**src/rtl/icx_vtiming_gen_if.sv**
```systemverilog
// Control/status and level-shifter strobe bundle for icx_vtiming_gen.
// The master side issues frame requests; the slave side is the timing generator.
interface icx_vtiming_gen_if #(
    parameter int CW = 12
);
    logic          start;
    logic          cont;
    logic          abort;
    logic [CW-1:0] num_lines;
    logic          busy;
    logic          frame_done;
    logic          line_valid;
    logic [CW-1:0] line_idx;
    logic [7:0]    frame_cnt;
    logic          xvt1;
    logic          xvt2;
    logic          xvt3;
    logic          xvt4;
    logic          rvt2;
    logic          rvt3;
    logic          hblank;
    logic          thsub;
    logic          cob;

    modport master (
        output start, cont, abort, num_lines,
        input  busy, frame_done, line_valid, line_idx, frame_cnt,
        input  xvt1, xvt2, xvt3, xvt4, rvt2, rvt3, hblank, thsub, cob
    );

    modport slave (
        input  start, cont, abort, num_lines,
        output busy, frame_done, line_valid, line_idx, frame_cnt,
        output xvt1, xvt2, xvt3, xvt4, rvt2, rvt3, hblank, thsub, cob
    );
endinterface

```
**src/rtl/icx_vtiming_gen.sv**
```systemverilog
// Triggerable ICX interline CCD frame-timing generator: IDLE/INIT/FAST/GAP/NORMAL/DONE.
// Define ICX_VBIN2_EN to repeat the vertical transfer sequence at half-line for 2x binning.
module icx_vtiming_gen #(
    parameter int CW          = 12,
    parameter int INIT_PERIOD = 3340,
    parameter int FAST_PERIOD = 352,
    parameter int FAST_COUNT  = 13,
    parameter int GAP_PERIOD  = 8,
    parameter int LINE_PERIOD = 1132,
    parameter int HBLANK_END  = 356,
    parameter int CLPOB_LO    = 359,
    parameter int CLPOB_HI    = 386,
    parameter int THSUB_LO    = 240,
    parameter int THSUB_HI    = 294
) (
    input  logic             clk,
    input  logic             reset,
    icx_vtiming_gen_if.slave bus
);
    localparam logic [2:0] S_IDLE   = 3'd0;
    localparam logic [2:0] S_INIT   = 3'd1;
    localparam logic [2:0] S_FAST   = 3'd2;
    localparam logic [2:0] S_GAP    = 3'd3;
    localparam logic [2:0] S_NORMAL = 3'd4;
    localparam logic [2:0] S_DONE   = 3'd5;

    localparam logic [CW-1:0] INIT_LAST = CW'(INIT_PERIOD - 1);
    localparam logic [CW-1:0] FAST_LAST = CW'(FAST_PERIOD - 1);
    localparam logic [CW-1:0] FCNT_LAST = CW'(FAST_COUNT - 1);
    localparam logic [CW-1:0] GAP_LAST  = CW'(GAP_PERIOD - 1);
    localparam logic [CW-1:0] LINE_LAST = CW'(LINE_PERIOD - 1);
    localparam logic [CW-1:0] HB_END    = CW'(HBLANK_END);

    logic [2:0]    state;
    logic [CW-1:0] pos;
    logic [CW-1:0] fcnt;
    logic [CW-1:0] lidx;
    logic [CW-1:0] nlines;
    logic [CW-1:0] nl_in;
    logic [CW-1:0] pos_inc;

    function automatic logic in_oc(input logic [CW-1:0] p, input int lo, input int hi);
        return (p > CW'(lo)) && (p <= CW'(hi));
    endfunction

    function automatic logic in_cc(input logic [CW-1:0] p, input int lo, input int hi);
        return (p >= CW'(lo)) && (p <= CW'(hi));
    endfunction

    assign nl_in   = (bus.num_lines == '0) ? CW'(1) : bus.num_lines;
    assign pos_inc = pos + CW'(1);

    always_ff @(posedge clk or negedge reset) begin
        if (!reset) begin
            state  <= S_IDLE;
            pos    <= '0;
            fcnt   <= '0;
            lidx   <= '0;
            nlines <= CW'(1);
        end else if (bus.abort) begin
            state <= S_IDLE;
            pos   <= '0;
            fcnt  <= '0;
            lidx  <= '0;
        end else begin
            case (state)
                S_IDLE: begin
                    if (bus.start || bus.cont) begin
                        state  <= S_INIT;
                        pos    <= '0;
                        lidx   <= '0;
                        nlines <= nl_in;
                    end
                end
                S_INIT: begin
                    if (pos == INIT_LAST) begin
                        state <= S_FAST;
                        pos   <= '0;
                        fcnt  <= '0;
                    end else begin
                        pos <= pos_inc;
                    end
                end
                S_FAST: begin
                    if (pos == FAST_LAST) begin
                        pos <= '0;
                        if (fcnt == FCNT_LAST) state <= S_GAP;
                        else                   fcnt  <= fcnt + CW'(1);
                    end else begin
                        pos <= pos_inc;
                    end
                end
                S_GAP: begin
                    if (pos == GAP_LAST) begin
                        state <= S_NORMAL;
                        pos   <= '0;
                    end else begin
                        pos <= pos_inc;
                    end
                end
                S_NORMAL: begin
                    if (pos == LINE_LAST) begin
                        pos <= '0;
                        if (lidx == nlines - CW'(1)) state <= S_DONE;
                        else                         lidx  <= lidx + CW'(1);
                    end else begin
                        pos <= pos_inc;
                    end
                end
                S_DONE: begin
                    pos <= '0;
                    if (bus.cont) begin
                        state  <= S_INIT;
                        lidx   <= '0;
                        nlines <= nl_in;
                    end else begin
                        state <= S_IDLE;
                    end
                end
                default: state <= S_IDLE;
            endcase
        end
    end

    // Stage p0: decode (state, pos) into strobe levels; abort forces the idle decode.
    logic [2:0]    eff;
    logic [CW-1:0] vp;
    logic xvt1_p0, xvt2_p0, xvt3_p0, xvt4_p0, rvt2_p0, rvt3_p0;
    logic hblank_p0, thsub_p0, cob_p0, lv_p0;

`ifdef ICX_VBIN2_EN
    localparam logic [CW-1:0] HALF_LINE = CW'(LINE_PERIOD / 2);
    // All vertical windows close before the half-line, so folding pos replays them once more.
    assign vp = (pos >= HALF_LINE) ? pos - HALF_LINE : pos;
`else
    assign vp = pos;
`endif

    always_comb begin
        eff       = bus.abort ? S_IDLE : state;
        xvt1_p0   = 1'b1;
        xvt2_p0   = 1'b0;
        xvt3_p0   = 1'b0;
        xvt4_p0   = 1'b1;
        rvt2_p0   = 1'b0;
        rvt3_p0   = 1'b0;
        hblank_p0 = 1'b1;
        thsub_p0  = 1'b0;
        cob_p0    = 1'b0;
        lv_p0     = 1'b0;
        case (eff)
            S_INIT: begin
                xvt4_p0 = !in_oc(pos, 1128, 2748);
                rvt2_p0 = in_oc(pos, 2656, 2818);
                rvt3_p0 = in_oc(pos, 2678, 2840);
            end
            S_FAST: begin
                xvt1_p0 = !in_cc(pos, 89, 308);
                xvt2_p0 = in_oc(pos, 44, 176);
                xvt3_p0 = in_oc(pos, 132, 264);
                xvt4_p0 = in_oc(pos, 220, 352);
            end
            S_NORMAL: begin
                xvt1_p0   = !in_cc(vp, 92, 311);
                xvt4_p0   = !in_oc(vp, 3, 223);
                xvt2_p0   = in_oc(vp, 47, 179);
                xvt3_p0   = in_oc(vp, 135, 267);
                hblank_p0 = (pos <= HB_END);
                lv_p0     = (pos > HB_END);
                thsub_p0  = in_oc(pos, THSUB_LO, THSUB_HI);
                cob_p0    = in_oc(pos, CLPOB_LO, CLPOB_HI);
            end
            default: ;
        endcase
    end

    // Stage p1: registered outputs, one cycle behind (state, pos).
    logic xvt1_p1, xvt2_p1, xvt3_p1, xvt4_p1, rvt2_p1, rvt3_p1;
    logic hblank_p1, thsub_p1, cob_p1;
    logic busy_p1, done_p1, lv_p1;
    logic [CW-1:0] lidx_p1;
    logic [7:0]    fcnt_p1;

    always_ff @(posedge clk or negedge reset) begin
        if (!reset) begin
            xvt1_p1   <= 1'b1;
            xvt2_p1   <= 1'b0;
            xvt3_p1   <= 1'b0;
            xvt4_p1   <= 1'b1;
            rvt2_p1   <= 1'b0;
            rvt3_p1   <= 1'b0;
            hblank_p1 <= 1'b1;
            thsub_p1  <= 1'b0;
            cob_p1    <= 1'b0;
            busy_p1   <= 1'b0;
            done_p1   <= 1'b0;
            lv_p1     <= 1'b0;
            lidx_p1   <= '0;
            fcnt_p1   <= '0;
        end else begin
            xvt1_p1   <= xvt1_p0;
            xvt2_p1   <= xvt2_p0;
            xvt3_p1   <= xvt3_p0;
            xvt4_p1   <= xvt4_p0;
            rvt2_p1   <= rvt2_p0;
            rvt3_p1   <= rvt3_p0;
            hblank_p1 <= hblank_p0;
            thsub_p1  <= thsub_p0;
            cob_p1    <= cob_p0;
            busy_p1   <= (eff != S_IDLE);
            done_p1   <= (eff == S_DONE);
            lv_p1     <= lv_p0;
            lidx_p1   <= bus.abort ? '0 : lidx;
            if (eff == S_DONE) fcnt_p1 <= fcnt_p1 + 8'd1;
        end
    end

    assign bus.xvt1       = xvt1_p1;
    assign bus.xvt2       = xvt2_p1;
    assign bus.xvt3       = xvt3_p1;
    assign bus.xvt4       = xvt4_p1;
    assign bus.rvt2       = rvt2_p1;
    assign bus.rvt3       = rvt3_p1;
    assign bus.hblank     = hblank_p1;
    assign bus.thsub      = thsub_p1;
    assign bus.cob        = cob_p1;
    assign bus.busy       = busy_p1;
    assign bus.frame_done = done_p1;
    assign bus.line_valid = lv_p1;
    assign bus.line_idx   = lidx_p1;
    assign bus.frame_cnt  = fcnt_p1;
endmodule

```
**src/flat_wrapper.sv**
```systemverilog
// flat-port wrapper written by rule: the top's interface ports become plain ports
module icx_vtiming_gen_flat 
#(
    parameter int CW          = 12,
    parameter int INIT_PERIOD = 3340,
    parameter int FAST_PERIOD = 352,
    parameter int FAST_COUNT  = 13,
    parameter int GAP_PERIOD  = 8,
    parameter int LINE_PERIOD = 1132,
    parameter int HBLANK_END  = 356,
    parameter int CLPOB_LO    = 359,
    parameter int CLPOB_HI    = 386,
    parameter int THSUB_LO    = 240,
    parameter int THSUB_HI    = 294
)
  (clk, reset, bus_start, bus_cont, bus_abort, bus_num_lines, bus_busy, bus_frame_done, bus_line_valid, bus_line_idx, bus_frame_cnt, bus_xvt1, bus_xvt2, bus_xvt3, bus_xvt4, bus_rvt2, bus_rvt3, bus_hblank, bus_thsub, bus_cob);
  icx_vtiming_gen_if #(.CW(CW)) bus_i ();
  input  logic clk;
  input  logic reset;
  input wire logic [$bits(bus_i.start)-1:0] bus_start;
  input wire logic [$bits(bus_i.cont)-1:0] bus_cont;
  input wire logic [$bits(bus_i.abort)-1:0] bus_abort;
  input wire logic [$bits(bus_i.num_lines)-1:0] bus_num_lines;
  output wire logic [$bits(bus_i.busy)-1:0] bus_busy;
  output wire logic [$bits(bus_i.frame_done)-1:0] bus_frame_done;
  output wire logic [$bits(bus_i.line_valid)-1:0] bus_line_valid;
  output wire logic [$bits(bus_i.line_idx)-1:0] bus_line_idx;
  output wire logic [$bits(bus_i.frame_cnt)-1:0] bus_frame_cnt;
  output wire logic [$bits(bus_i.xvt1)-1:0] bus_xvt1;
  output wire logic [$bits(bus_i.xvt2)-1:0] bus_xvt2;
  output wire logic [$bits(bus_i.xvt3)-1:0] bus_xvt3;
  output wire logic [$bits(bus_i.xvt4)-1:0] bus_xvt4;
  output wire logic [$bits(bus_i.rvt2)-1:0] bus_rvt2;
  output wire logic [$bits(bus_i.rvt3)-1:0] bus_rvt3;
  output wire logic [$bits(bus_i.hblank)-1:0] bus_hblank;
  output wire logic [$bits(bus_i.thsub)-1:0] bus_thsub;
  output wire logic [$bits(bus_i.cob)-1:0] bus_cob;
  assign bus_i.start = bus_start;
  assign bus_i.cont = bus_cont;
  assign bus_i.abort = bus_abort;
  assign bus_i.num_lines = bus_num_lines;
  assign bus_busy = bus_i.busy;
  assign bus_frame_done = bus_i.frame_done;
  assign bus_line_valid = bus_i.line_valid;
  assign bus_line_idx = bus_i.line_idx;
  assign bus_frame_cnt = bus_i.frame_cnt;
  assign bus_xvt1 = bus_i.xvt1;
  assign bus_xvt2 = bus_i.xvt2;
  assign bus_xvt3 = bus_i.xvt3;
  assign bus_xvt4 = bus_i.xvt4;
  assign bus_rvt2 = bus_i.rvt2;
  assign bus_rvt3 = bus_i.rvt3;
  assign bus_hblank = bus_i.hblank;
  assign bus_thsub = bus_i.thsub;
  assign bus_cob = bus_i.cob;
  icx_vtiming_gen #(.CW(CW), .INIT_PERIOD(INIT_PERIOD), .FAST_PERIOD(FAST_PERIOD), .FAST_COUNT(FAST_COUNT), .GAP_PERIOD(GAP_PERIOD), .LINE_PERIOD(LINE_PERIOD), .HBLANK_END(HBLANK_END), .CLPOB_LO(CLPOB_LO), .CLPOB_HI(CLPOB_HI), .THSUB_LO(THSUB_LO), .THSUB_HI(THSUB_HI)) u_core (.clk(clk), .reset(reset), .bus(bus_i));
endmodule
```
**config.mk**
```make
export PLATFORM = asap7
export DESIGN_NAME = icx_vtiming_gen_flat
export DESIGN_NICKNAME = d
export VERILOG_FILES = /design/src/rtl/icx_vtiming_gen_if.sv /design/src/rtl/icx_vtiming_gen.sv /design/src/flat_wrapper.sv
export SDC_FILE = /design/constraint.sdc
export NUM_CORES = 1
export LEC_CHECK = 0
export BUFFER_PORTS_ARGS = -buffer_cell BUFx2_ASAP7_75t_R
export CAP_MARGIN = 20
export CORE_UTILIZATION = 49
export CORNER = TC
export DETAILED_ROUTE_END_ITERATION = 7
export GPL_ROUTABILITY_DRIVEN = 1
export GPL_TIMING_DRIVEN = 0
export MAX_ROUTING_LAYER = M5
export PLACE_DENSITY = 0.69
export SLEW_MARGIN = 15
export SYNTH_ARGS = -nofsm -noshare
export SYNTH_HDL_FRONTEND = slang
export SYNTH_SLANG_ARGS = --single-unit
```
**constraint.sdc**
```tcl
# times in ps, capacitances in fF
create_clock -name clk -period 1078 [get_ports clk]
set_input_delay 215.6 -clock clk [delete_from_list [all_inputs] [get_ports clk]]
set_output_delay 215.6 -clock clk [all_outputs]
set_load 2 [all_outputs]
```
==> Yosys cells after proc, flatten, opt, wreduce, memory -nomap -nowiden <==
Index checks and enable logic that the tools add are counted.
{ "op_classes": {"order_cmp": 28, "reduce_logical": 30, "eq_ne": 27, "n_addsub": 5, "muxes": 43, "bitwise_logic": 1} }
{ "ops": {"columns": ["cell", "count"], "rows": [
  ["two-way mux 12 bit", 18],
  ["less-or-equal comparator 12 x 9 -> 1 bit (second input constant)", 8],
  ["one-hot mux 12 bit (6 select lines)", 1],
  ["greater-than comparator 12 x 8 -> 1 bit (second input constant)", 4],
  ["one-hot mux 12 bit (2 select lines)", 2],
  ["adder 12 x 1 -> 12 bit (second input constant)", 3],
  ["less-or-equal comparator 12 bit (second input constant)", 3],
  ["less-or-equal comparator 12 x 8 -> 1 bit (second input constant)", 3],
  ["one-hot mux 12 bit (3 select lines)", 1],
  ["two-way mux 3 bit", 9],
  ["greater-or-equal comparator 12 x 7 -> 1 bit (second input constant)", 2],
  ["greater-than comparator 12 bit (second input constant)", 2],
  ["greater-than comparator 12 x 6 -> 1 bit (second input constant)", 2],
  ["greater-than comparator 12 x 9 -> 1 bit (second input constant)", 2],
  ["!= test 3 x 2 -> 1 bit (second input constant)", 7],
  ["one-hot mux 3 bit (6 select lines)", 1],
  ["logical AND 1 bit", 13],
  ["== test 12 x 11 -> 1 bit (second input constant)", 1],
  ["== test 12 bit", 1],
  ["== test 12 bit (second input constant)", 1],
  ["== test 12 x 3 -> 1 bit (second input constant)", 1],
  ["== test 12 x 4 -> 1 bit (second input constant)", 1],
  ["== test 12 x 9 -> 1 bit (second input constant)", 1],
  ["== test 3 bit (second input constant)", 4],
  ["25 further kinds", 43]
]} }
{ "totals": {"register_bits": 83, "inputBits": 17, "out_inout_bits": 32, "wordCells": 153} }

==> Longest topological paths before layout <==
Gate-level depths: netlist of run 1.
{ "logic_depth": {"ltp_word": 6, "ltp_mapped": 10} }

==> Worst setup path before layout of run 1 <==
OpenSTA, ideal clock, no wires.
{ "synth_path": {"path_type": "input port to flip-flop", "startpoint": "in bus_start", "endpoint": "reg u_core.pos[11]", "path_slack_ps": 612.4, "arrival_ps": 446.9, "n_path_buf": 0, "cell_stages": 7, "required_time_ps": 1059.3, "path_cell_list": "OR4x2 -> AOI21x1 -> OR5x1 -> OR3x1 -> OR3x1 -> XNOR2x1 -> AND2x2"} }
{ "synth_via": {"elab_chain_len": 3} }
{ "synth_lines": {"columns": ["element", "line_no", "text"], "rows": [
  ["from (decl)", "flat_wrapper.sv:20", "input wire logic [$bits(bus_i.start)-1:0] bus_start;"],
  ["logical OR 1 bit", "icx_vtiming_gen.sv:68", "if (bus.start || bus.cont) begin"],
  ["!= test 3 x 2 -> 1 bit (no line)", null, null],
  ["AND reduction 2 bit (no line)", null, null],
  ["to (signal assigned)", "icx_vtiming_gen.sv:81", "pos <= pos_inc;"],
  ["to (signal assigned)", "icx_vtiming_gen.sv:90", "pos <= pos_inc;"],
  ["to (signal assigned)", "icx_vtiming_gen.sv:98", "pos <= pos_inc;"],
  ["to (decl)", "icx_vtiming_gen.sv:35", "logic [CW-1:0] pos;"]
]} }
Every way passes these cells.
A chain may end at the register's enable or synchronous reset.

==> Final worst setup path of run 1 <==
{ "layout_path": {"startpoint": "in bus_cont", "endpoint": "reg u_core.pos[11]"} }
{ "layout_via": {"elab_chain_len": 3} }
{ "layout_lines": {"columns": ["element", "line_no", "text"], "rows": [
  ["from (decl)", "flat_wrapper.sv:21", "input wire logic [$bits(bus_i.cont)-1:0] bus_cont;"],
  ["logical OR 1 bit", "icx_vtiming_gen.sv:68", null],
  ["!= test 3 x 2 -> 1 bit (no line)", null, null],
  ["AND reduction 2 bit (no line)", null, null]
]} }
Every way passes these cells.

==> metrics.txt, run 1 <==
status=finished, final reports clean; max_cap viols=0; PwrDens=3220 nW/um^2; Post-DP HPWL=1.15 mm; Slew HR=0.731; synthesized-area fraction occupied by adder cells=0; Slew Viols, Final=0; critical setup path kind=input pin to flip-flop; Final ANT Viol Nets=0; # IOs=49; most frequent cell after synthesis=DFFASRHQNx1; routed len/inst=1.81 um; Die W=14.6 um; final hold vios=0; Synth Cell Area=78.1 sq um; hold buffer count at CTS=0; Synth area leaders=DFFASRHQNx1, AO21x1, NOR2x1; sequential cell area=31.5 sq um; first-pass iteration count of the detailed router=4; row count=46; Max clock buf depth=2; final setup TNS=0 ps; largest net degree at the start of global routing=37; Post-synth top flop=DFFASRHQNx1; via count=5653; P_sw=0.120 mW; Pleak=70.3 nW; area of the multi-input gates=40.3 sq um; clock-pin transition on the worst setup and hold timing paths=30 ps; type of origin of the critical path=input pin; initial DRC count=153; share of layout cells above drive strength 1=0.303; Int Power=0.171 mW; Area Growth Syn to Fin=15.9%; warnings from Yosys=1; main combinational cell family by area after synthesis=simple AND/OR/NAND/NOR gates; Hold Path Class=flip-flop to flip-flop; Die Y=14.6 um; Async SR Flop Fraction=1.00; Placed Cells=808; Die ar.=214 sq um; Routed WL=1.49 mm; M4 WL=137 um; vias in the first global route=5158; clock share of power=0.204; critical path fanouts, max=6; later-pin clock latency in the skew report=67 ps; # setup viols final=0; post-synthesis average cell area=0.134 sq um; Mapped Cells=584; RSZ-0062 raised after global routing=false; Switching Share=0.412; worst vdd ir=0.000942 V; final net count=744; Clock Skews=5.30 ps; Seq pwr share=0.330; critical path capture point type=flip-flop; I/O Buffers=48; Worst Path Arrival=496 ps; top cells by count, synth=DFFASRHQNx1, INVx1, AO21x1; Synth area leader=DFFASRHQNx1; post-synthesis simple-gate area fraction=0.272; crit path time final=447 ps; Worst-Margin Slew=86.2 ps; diode count=0; fillers=819; M2 Wirelength=613 um; grt total ovfl=0; period utilization=0.415; compound-gate portion of the synthesized area=0.192; Final Non-Filler Cells=824; Num CTS Buffers=9; CTS Root Cell=BUFx4; synthesized flop and latch total=83; Worst Path Required=1127 ps; first-pass GRT wire length=2.44 mm; clock sinks=83; xor and xnor fraction of the mapped netlist area=0.0517; CORE AREA=156 sq um; CTS tree=built; Combinational Power Share=0.466; max frequency=2240 MHz; setup bufs post-CTS=0; register area share after synthesis=0.403; drc violations=0; share of the synthesized area in the top cell type=0.403; M3 routed WL=698 um; H-tree depth=3; RePlAce Congestion=0.682; Avg Vias per Cell=6.86; Initial Util=0.500; overall fraction of global-route tracks in use=0.115; post-CTS sizing=0; Yosys cell types=38
placed cells by master (no fill, tap or decap), drive strengths merged, types with 6 or more instances in the layout:
cell type / count
AND5: 11
OR4: 16
OA211: 16
DFFASRHQN: 83
XNOR2: 19
BUF: 97
AOI21: 9
AO21: 48
NAND2: 26
AND3: 34
INV: 79
OR2: 17
OA21: 28
TIEHI: 83
AND2: 24
OAI21: 24
XOR2: 6
AND4: 18
OR3: 31
NOR2: 39
cell type report:
class                   instances  area share
inverters                      74      0.0358
tie cells                      83      0.0401
multi-input cells             389       0.445
plain buffers                  37      0.0335
clock buffers                  10      0.0124
flip-flops and latches         83       0.348
well taps                      92      0.0296
clock inverters                 6     0.00966
repair buffers                 50      0.0459
worst paths after layout:
path / from / to / slack (ps) / cells past startpoint
worst max register to register: u_core.nlines[0] / u_core.lidx[10] / 679 / 10
worst min-delay path: u_core.lidx[6] / u_core.lidx[6] / 66 / 1
worst max-delay path: bus_cont / u_core.pos[11] / 631 / 8
min in group asynchronous: reset / u_core.fcnt[7] / 148 / 1
worst min register to register: u_core.lidx[6] / u_core.lidx[6] / 66 / 1
max in group asynchronous: reset / u_core.nlines[0] / 800 / 3
stage by stage:
| stage | hold WS, ps | worst slack (ps) | area (sq um) | utilization | power, mW |
|---|---|---|---|---|---|
| finish | 66.5 | 631 | 90.5 | 0.579 | 0.291 |
| global route | 69.7 | 630 | 90.5 | 0.579 | 0.303 |
| CTS | 66.6 | 637 | 90.5 | 0.579 | 0.293 |
| detailed placement | 68.1 | 568 | 88.5 | 0.566 | 0.234 |
| global placement | 68.4 | 570 | 87.9 | 0.562 | 0.231 |
| floorplan | 64.9 | 612 | 81.7 | - | 0.215 |
power groups by stage:
stage | Clock, mW | Combinational, mW | Sequential, mW
after global routing | 0.0634 | 0.142 | 0.0974
after floorplan | 0 | 0.119 | 0.0963
after CTS | 0.0607 | 0.136 | 0.0963
after detailed placement | 0 | 0.135 | 0.0985
final | 0.0593 | 0.136 | 0.0962
after global placement | 0 | 0.133 | 0.0981
registers in the layout, summed over array words and instances, names as in the netlist, 3 cells and up:
signal and flops:
u_core.state 3, u_core.bus.line_idx 12, u_core.pos 12, u_core.lidx 12, u_core.bus.frame_cnt 8, u_core.nlines 12, u_core.fcnt 12
layer usage:
metal,track usage,part of all wire,vias up
M1,-,-,2203
M2,0.222,0.41,3087
M6,-,0,0
M7,-,0,-
M4,0.0186,0.092,35
M3,0.165,0.47,328
M5,0.0275,0.026,0
critical path, cell delays in order:
cell     delay, ps
BUFx2           19
OR4x2           51
AOI21x1         34
OR5x1           52
OR3x1           41
OR3x1           32
XNOR2x1         24
AND2x2          22
cells by family after synthesis:
group / after synthesis
other cells: 1
compound gates: 141
simple gates: 223
buf+inv: 111
xor+xnor: 25
flops: 83
No activity file was read; power rests on OpenSTA's default activity.
==> inputs of run 2 (changes only) <==
- PLACE_DENSITY: 0.69 -> 0.72
- clock period: 1078 -> 379 ps (I/O delays scaled with it)
==> run 2 against run 1 <==
Effect of this change:
- clock skew increased by 0.50 ps
- largest power group unchanged
- global-route usage increased by 0.34 points
- worst setup slack got worse by 620 ps
- non-clock buffer count increased by 12
- die area unchanged
- utilization increased by 0.49 points
- sequential share of layout area decreased by 0.29 points
- register-to-register slack got worse by 670 ps
- critical path type is now flip-flop to flip-flop
- highest routed layer unchanged
- critical path depth increased by 2
- via count increased by 1.9%
==> metrics.txt, run 2 (synthesized netlist as in run 1, its figures left out) <==
worst vdd ir=0.00276 V; Int Power=0.506 mW; Die ar.=214 sq um; most frequent cells in the layout=DFFASRHQNx1, TIEHIx1, INVx1, BUFx2, AO21x1; first-pass GRT wire length=2.53 mm; largest net degree at the start of global routing=31; Avg Vias per Cell=6.90; Area Growth Syn to Fin=16.9%; period utilization=0.969; # IOs=49; routed len/inst=1.84 um; type of origin of the critical path=flip-flop; critical setup path kind=flip-flop to flip-flop; Worst-Margin Slew=103 ps; CTS Root Cell=BUFx4; I/O Buffers=48; final net count=756; Hold Path Class=input pin to asynchronous set/reset pin; grt total ovfl=0; CTS tree=built; register-to-register setup slack=12 ps; Slew Viols, Final=0; Final ANT Viol Nets=0; # setup viols final=0; Placed Cells=808; clock-pin transition on the worst setup and hold timing paths=27 ps; fin util=0.584; max frequency=2720 MHz; fillers=867; Hold Worst Slack=11.7 ps; M3 routed WL=745 um; R2R cell count=10; Switching Share=0.401; CORE AREA=156 sq um; Combinational Power Share=0.491; share of layout cells above drive strength 1=0.315; vias in the first global route=5216; Worst Path Required=429 ps; RSZ-0062 raised after global routing=true; Pleak=71.9 nW; Initial Util=0.500; later-pin clock latency in the skew report=67 ps; row count=46; P_sw=0.339 mW; total power after layout=0.845 mW; Num CTS Buffers=9; critical path capture point type=flip-flop; overall fraction of global-route tracks in use=0.118; drc violations=0; Clock Skews=5.81 ps; via count=5758; RR Endpoint=u_core.lidx[10]; clock sinks=83; RePlAce Congestion=0.701; max_cap viols=0; area of the multi-input gates=40.3 sq um; status=finished, final reports clean; sequential cell area=31.5 sq um; initial DRC count=104; PwrDens=9260 nW/um^2; RR Startpoint=u_core.nlines[3]; Seq pwr share=0.316; M2 Wirelength=617 um; M4 WL=133 um; Routed WL=1.53 mm; final hold vios=0; clock share of power=0.193; critical path fanouts, max=10; H-tree depth=3; Post-DP HPWL=1.14 mm; first-pass iteration count of the detailed router=4; diode count=0; Die Y=14.6 um; Slew HR=0.677; Die W=14.6 um; Final Non-Filler Cells=835; Max clock buf depth=2; crit path time final=367 ps; Worst Path Arrival=417 ps
run 2: power groups by stage:
| stage | combinational (mW) | sequential, mW | clock, mW |
|---|---|---|---|
| 3_5_place_dp | 0.386 | 0.280 | 0 |
| 6_report | 0.415 | 0.267 | 0.163 |
| 5_1_grt | 0.435 | 0.271 | 0.175 |
| 3_3_place_gp | 0.379 | 0.279 | 0 |
| 2_1_floorplan | 0.338 | 0.274 | 0 |
| 4_1_cts | 0.407 | 0.268 | 0.166 |
run 2: how the worst max path moves through the flow:
stage                                start         endpoint  slack (ps)  depth (start not counted)
final                     u_core.nlines[3]  u_core.lidx[10]          12                         10
after global routing         u_core.pos[4]  u_core.fcnt[11]       -0.06                          8
after CTS                 u_core.nlines[3]  u_core.lidx[10]           2                         10
after detailed placement  u_core.nlines[0]  u_core.lidx[10]         -14                         10
after global placement    u_core.nlines[0]  u_core.lidx[10]         -13                         10
after floorplan           u_core.nlines[0]  u_core.lidx[10]           5                         10
run 2: metal layers:
metal | vias up | track usage | share of wire
M1 | 2226 | - | -
M2 | 3179 | 0.224 | 0.40
M3 | 311 | 0.175 | 0.49
M4 | 42 | 0.0194 | 0.087
M5 | 0 | 0.0270 | 0.025
M6 | 0 | - | 0
M7 | - | - | 0
run 2: final cells by class:
cell class / instances / area share
multi-input cells: 389 / 0.442
plain buffers: 37 / 0.0334
inverters: 74 / 0.0355
clock inverters: 4 / 0.00463
repair buffers: 62 / 0.0570
well taps: 92 / 0.0294
clock buffers: 11 / 0.0139
tie cells: 83 / 0.0398
flip-flops and latches: 83 / 0.345
run 2: metrics by stage:
stage / worst slack (ps) / cell area, sq um / setup TNS [ps]
2_1_floorplan: 4.89 / 81.7 / 0
3_3_place_gp: -13.0 / 87.9 / -75.8
3_5_place_dp: -14.3 / 88.5 / -88.2
4_1_cts: 1.98 / 90.8 / 0
5_1_grt: -0.0601 / 91.3 / -0.0601
6_report: 11.8 / 91.3 / 0
run 2: what timing repair did:
action,in CTS,in global routing
setup endpoints to repair,11,19
gates resized for setup,0,2
hold buffers,0,0
setup buffers,7,5
pin swaps,2,3
endpoints found under the hold margin,0,0
run 2: critical path, cell delays in order, from the launching register on:
cell and delay (ps):
DFFASRHQNx1 64, AND4x1 36, BUFx6f 23, AND5x2 42, XNOR2x1 22, OA21x2 23
AND5x2 45, AOI22x1 21, BUFx6f 30, AO21x2 30, NAND2x2 12
==> inputs of run 3 (changes only) <==
- PLACE_DENSITY: 0.72 -> 0.74
==> run 3 against run 2 <==
Effect of this change:
- hold slack lost 6.9 ps
- clock-buffer cell count is the same
- clock skew shrank 0.79 ps
- worst setup slack lost 11 ps
- non-clock buffer count shrank 2
- cell count shrank 0.12%
- die area is the same
- via count grew 1.4%
- critical path type unchanged
==> metrics.txt, run 3 (synthesized netlist as in run 1, its figures left out) <==
share of layout cells above drive strength 1=0.314; final hold vios=0; clock-pin transition on the worst setup and hold timing paths=28 ps; largest net degree at the start of global routing=39; Area Growth Syn to Fin=17.0%; crit path time final=378 ps; sequential cell area=31.5 sq um; Slew HR=0.721; fillers=839; Die Y=14.6 um; row count=46; final net count=754; Initial Util=0.500; Worst-Margin Slew=89.4 ps; type of origin of the critical path=flip-flop; first-pass GRT wire length=2.55 mm; first-pass iteration count of the detailed router=4; period utilization=0.997; Pleak=71.7 nW; # IOs=49; clock sinks=83; area of the multi-input gates=40.3 sq um; critical setup path kind=flip-flop to flip-flop; CTS Root Cell=BUFx4; Worst path most repeated cell=OR3x1; most frequent cells in the layout=DFFASRHQNx1, TIEHIx1, BUFx2, INVx1, AO21x1; status=finished, final reports clean; overall fraction of global-route tracks in use=0.118; Post-DP HPWL=1.14 mm; later-pin clock latency in the skew report=66 ps; Hold Path Class=input pin to asynchronous set/reset pin; RePlAce Congestion=0.705; Avg Vias per Cell=7.00; register-to-register setup slack=1 ps; CORE AREA=156 sq um; max frequency=2650 MHz; Final ANT Viol Nets=0; Worst Path Arrival=427 ps; Worst Path Required=428 ps; Routed WL=1.54 mm; Die ar.=214 sq um; vias in the first global route=5345; worst vdd ir=0.00302 V; Die W=14.6 um; Slew Viols, Final=0; # setup viols final=0; crit-path cells=XNOR2x2 -> OA211x2 -> OR3x1 -> AND5x2 -> OR3x1 -> BUFx4f -> OR5x1 -> NAND2x2; critical path capture point type=flip-flop; dpl ws=-16.8 ps; H-tree depth=3; Num CTS Buffers=9; critical path fanouts, max=8; grt total ovfl=0; PwrDens=9250 nW/um^2; via count=5837; total power after layout=0.845 mW; I/O Buffers=48; RSZ-0062 raised after global routing=true; routed len/inst=1.84 um; Final Non-Filler Cells=834; Worst Slack Setup Final=1.13 ps; R2R cell count=8; diode count=0; CTS tree=built; drc violations=0; Placed Cells=808; fin util=0.585; max_cap viols=0; Max clock buf depth=2; initial DRC count=127; crit path max-delay cell type=DFFASRHQNx1; Worst path max stage delay=86 ps; Clock Skews=5.02 ps
run 3: critical path, delay by kind of cell, from the launching register on:
kind	cells	cell delay (ps)
buf+inv	1	27
compound gates	1	38
xor+xnor	1	48
simple gates	5	160
flops	1	86
run 3: report_power, final:
group	internal (mW)	switching [mW]
combinational	0.205	0.206
sequential	0.231	0.0376
clock	0.0655	0.0996
total	0.502	0.343
run 3: timing repair:
item | in CTS | in global routing
endpoints found under the setup margin | 11 | 20
pin swaps | 3 | 2
cloned | 0 | 0
hold buffers | 0 | 0
gates resized for setup | 0 | 2
setup buffers | 7 | 3
run 3: cell type report:
cell class                      count  share of cell area
Clock inverter                      5             0.00830
Clock buffer                       11              0.0131
Tap cell                           92              0.0294
Sequential cell                    83               0.344
Buffer                             37              0.0333
Timing Repair Buffer               60              0.0551
Multi-Input combinational cell    389               0.441
Tie cell                           83              0.0397
Inverter                           74              0.0354
run 3: per-stage QoR:
step / TNS (ps) / instance area [sq um] / hold slack (ps)
detailed placement: -115 / 88.5 / 68.7
global route: -10.5 / 91.4 / 1.25
global placement: -78.1 / 87.9 / 68.8
CTS: -1.86 / 91.1 / 3.44
floorplan: 0 / 81.7 / 49.1
finish: 0 / 91.4 / 4.83
run 3: layer usage:
metal | global-route usage | wire length (um) | vias up
M6 | - | 0 | 0
M5 | 0.0258 | 42 | 0
M1 | - | - | 2224
M4 | 0.0207 | 162 | 46
M2 | 0.226 | 612 | 3190
M7 | - | 0 | -
M3 | 0.172 | 719 | 377
run 3: path summary, 6_finish.rpt:
path,from,to
worst max register to register,u_core.lidx[2],u_core.lidx[10]
min in group clk,bus_num_lines[5],u_core.nlines[5]
worst max-delay path,u_core.lidx[2],u_core.lidx[10]
max in group asynchronous,reset,u_core.bus.hblank
worst min-delay path,reset,u_core.pos[7]
worst min register to register,u_core.lidx[6],u_core.lidx[6]
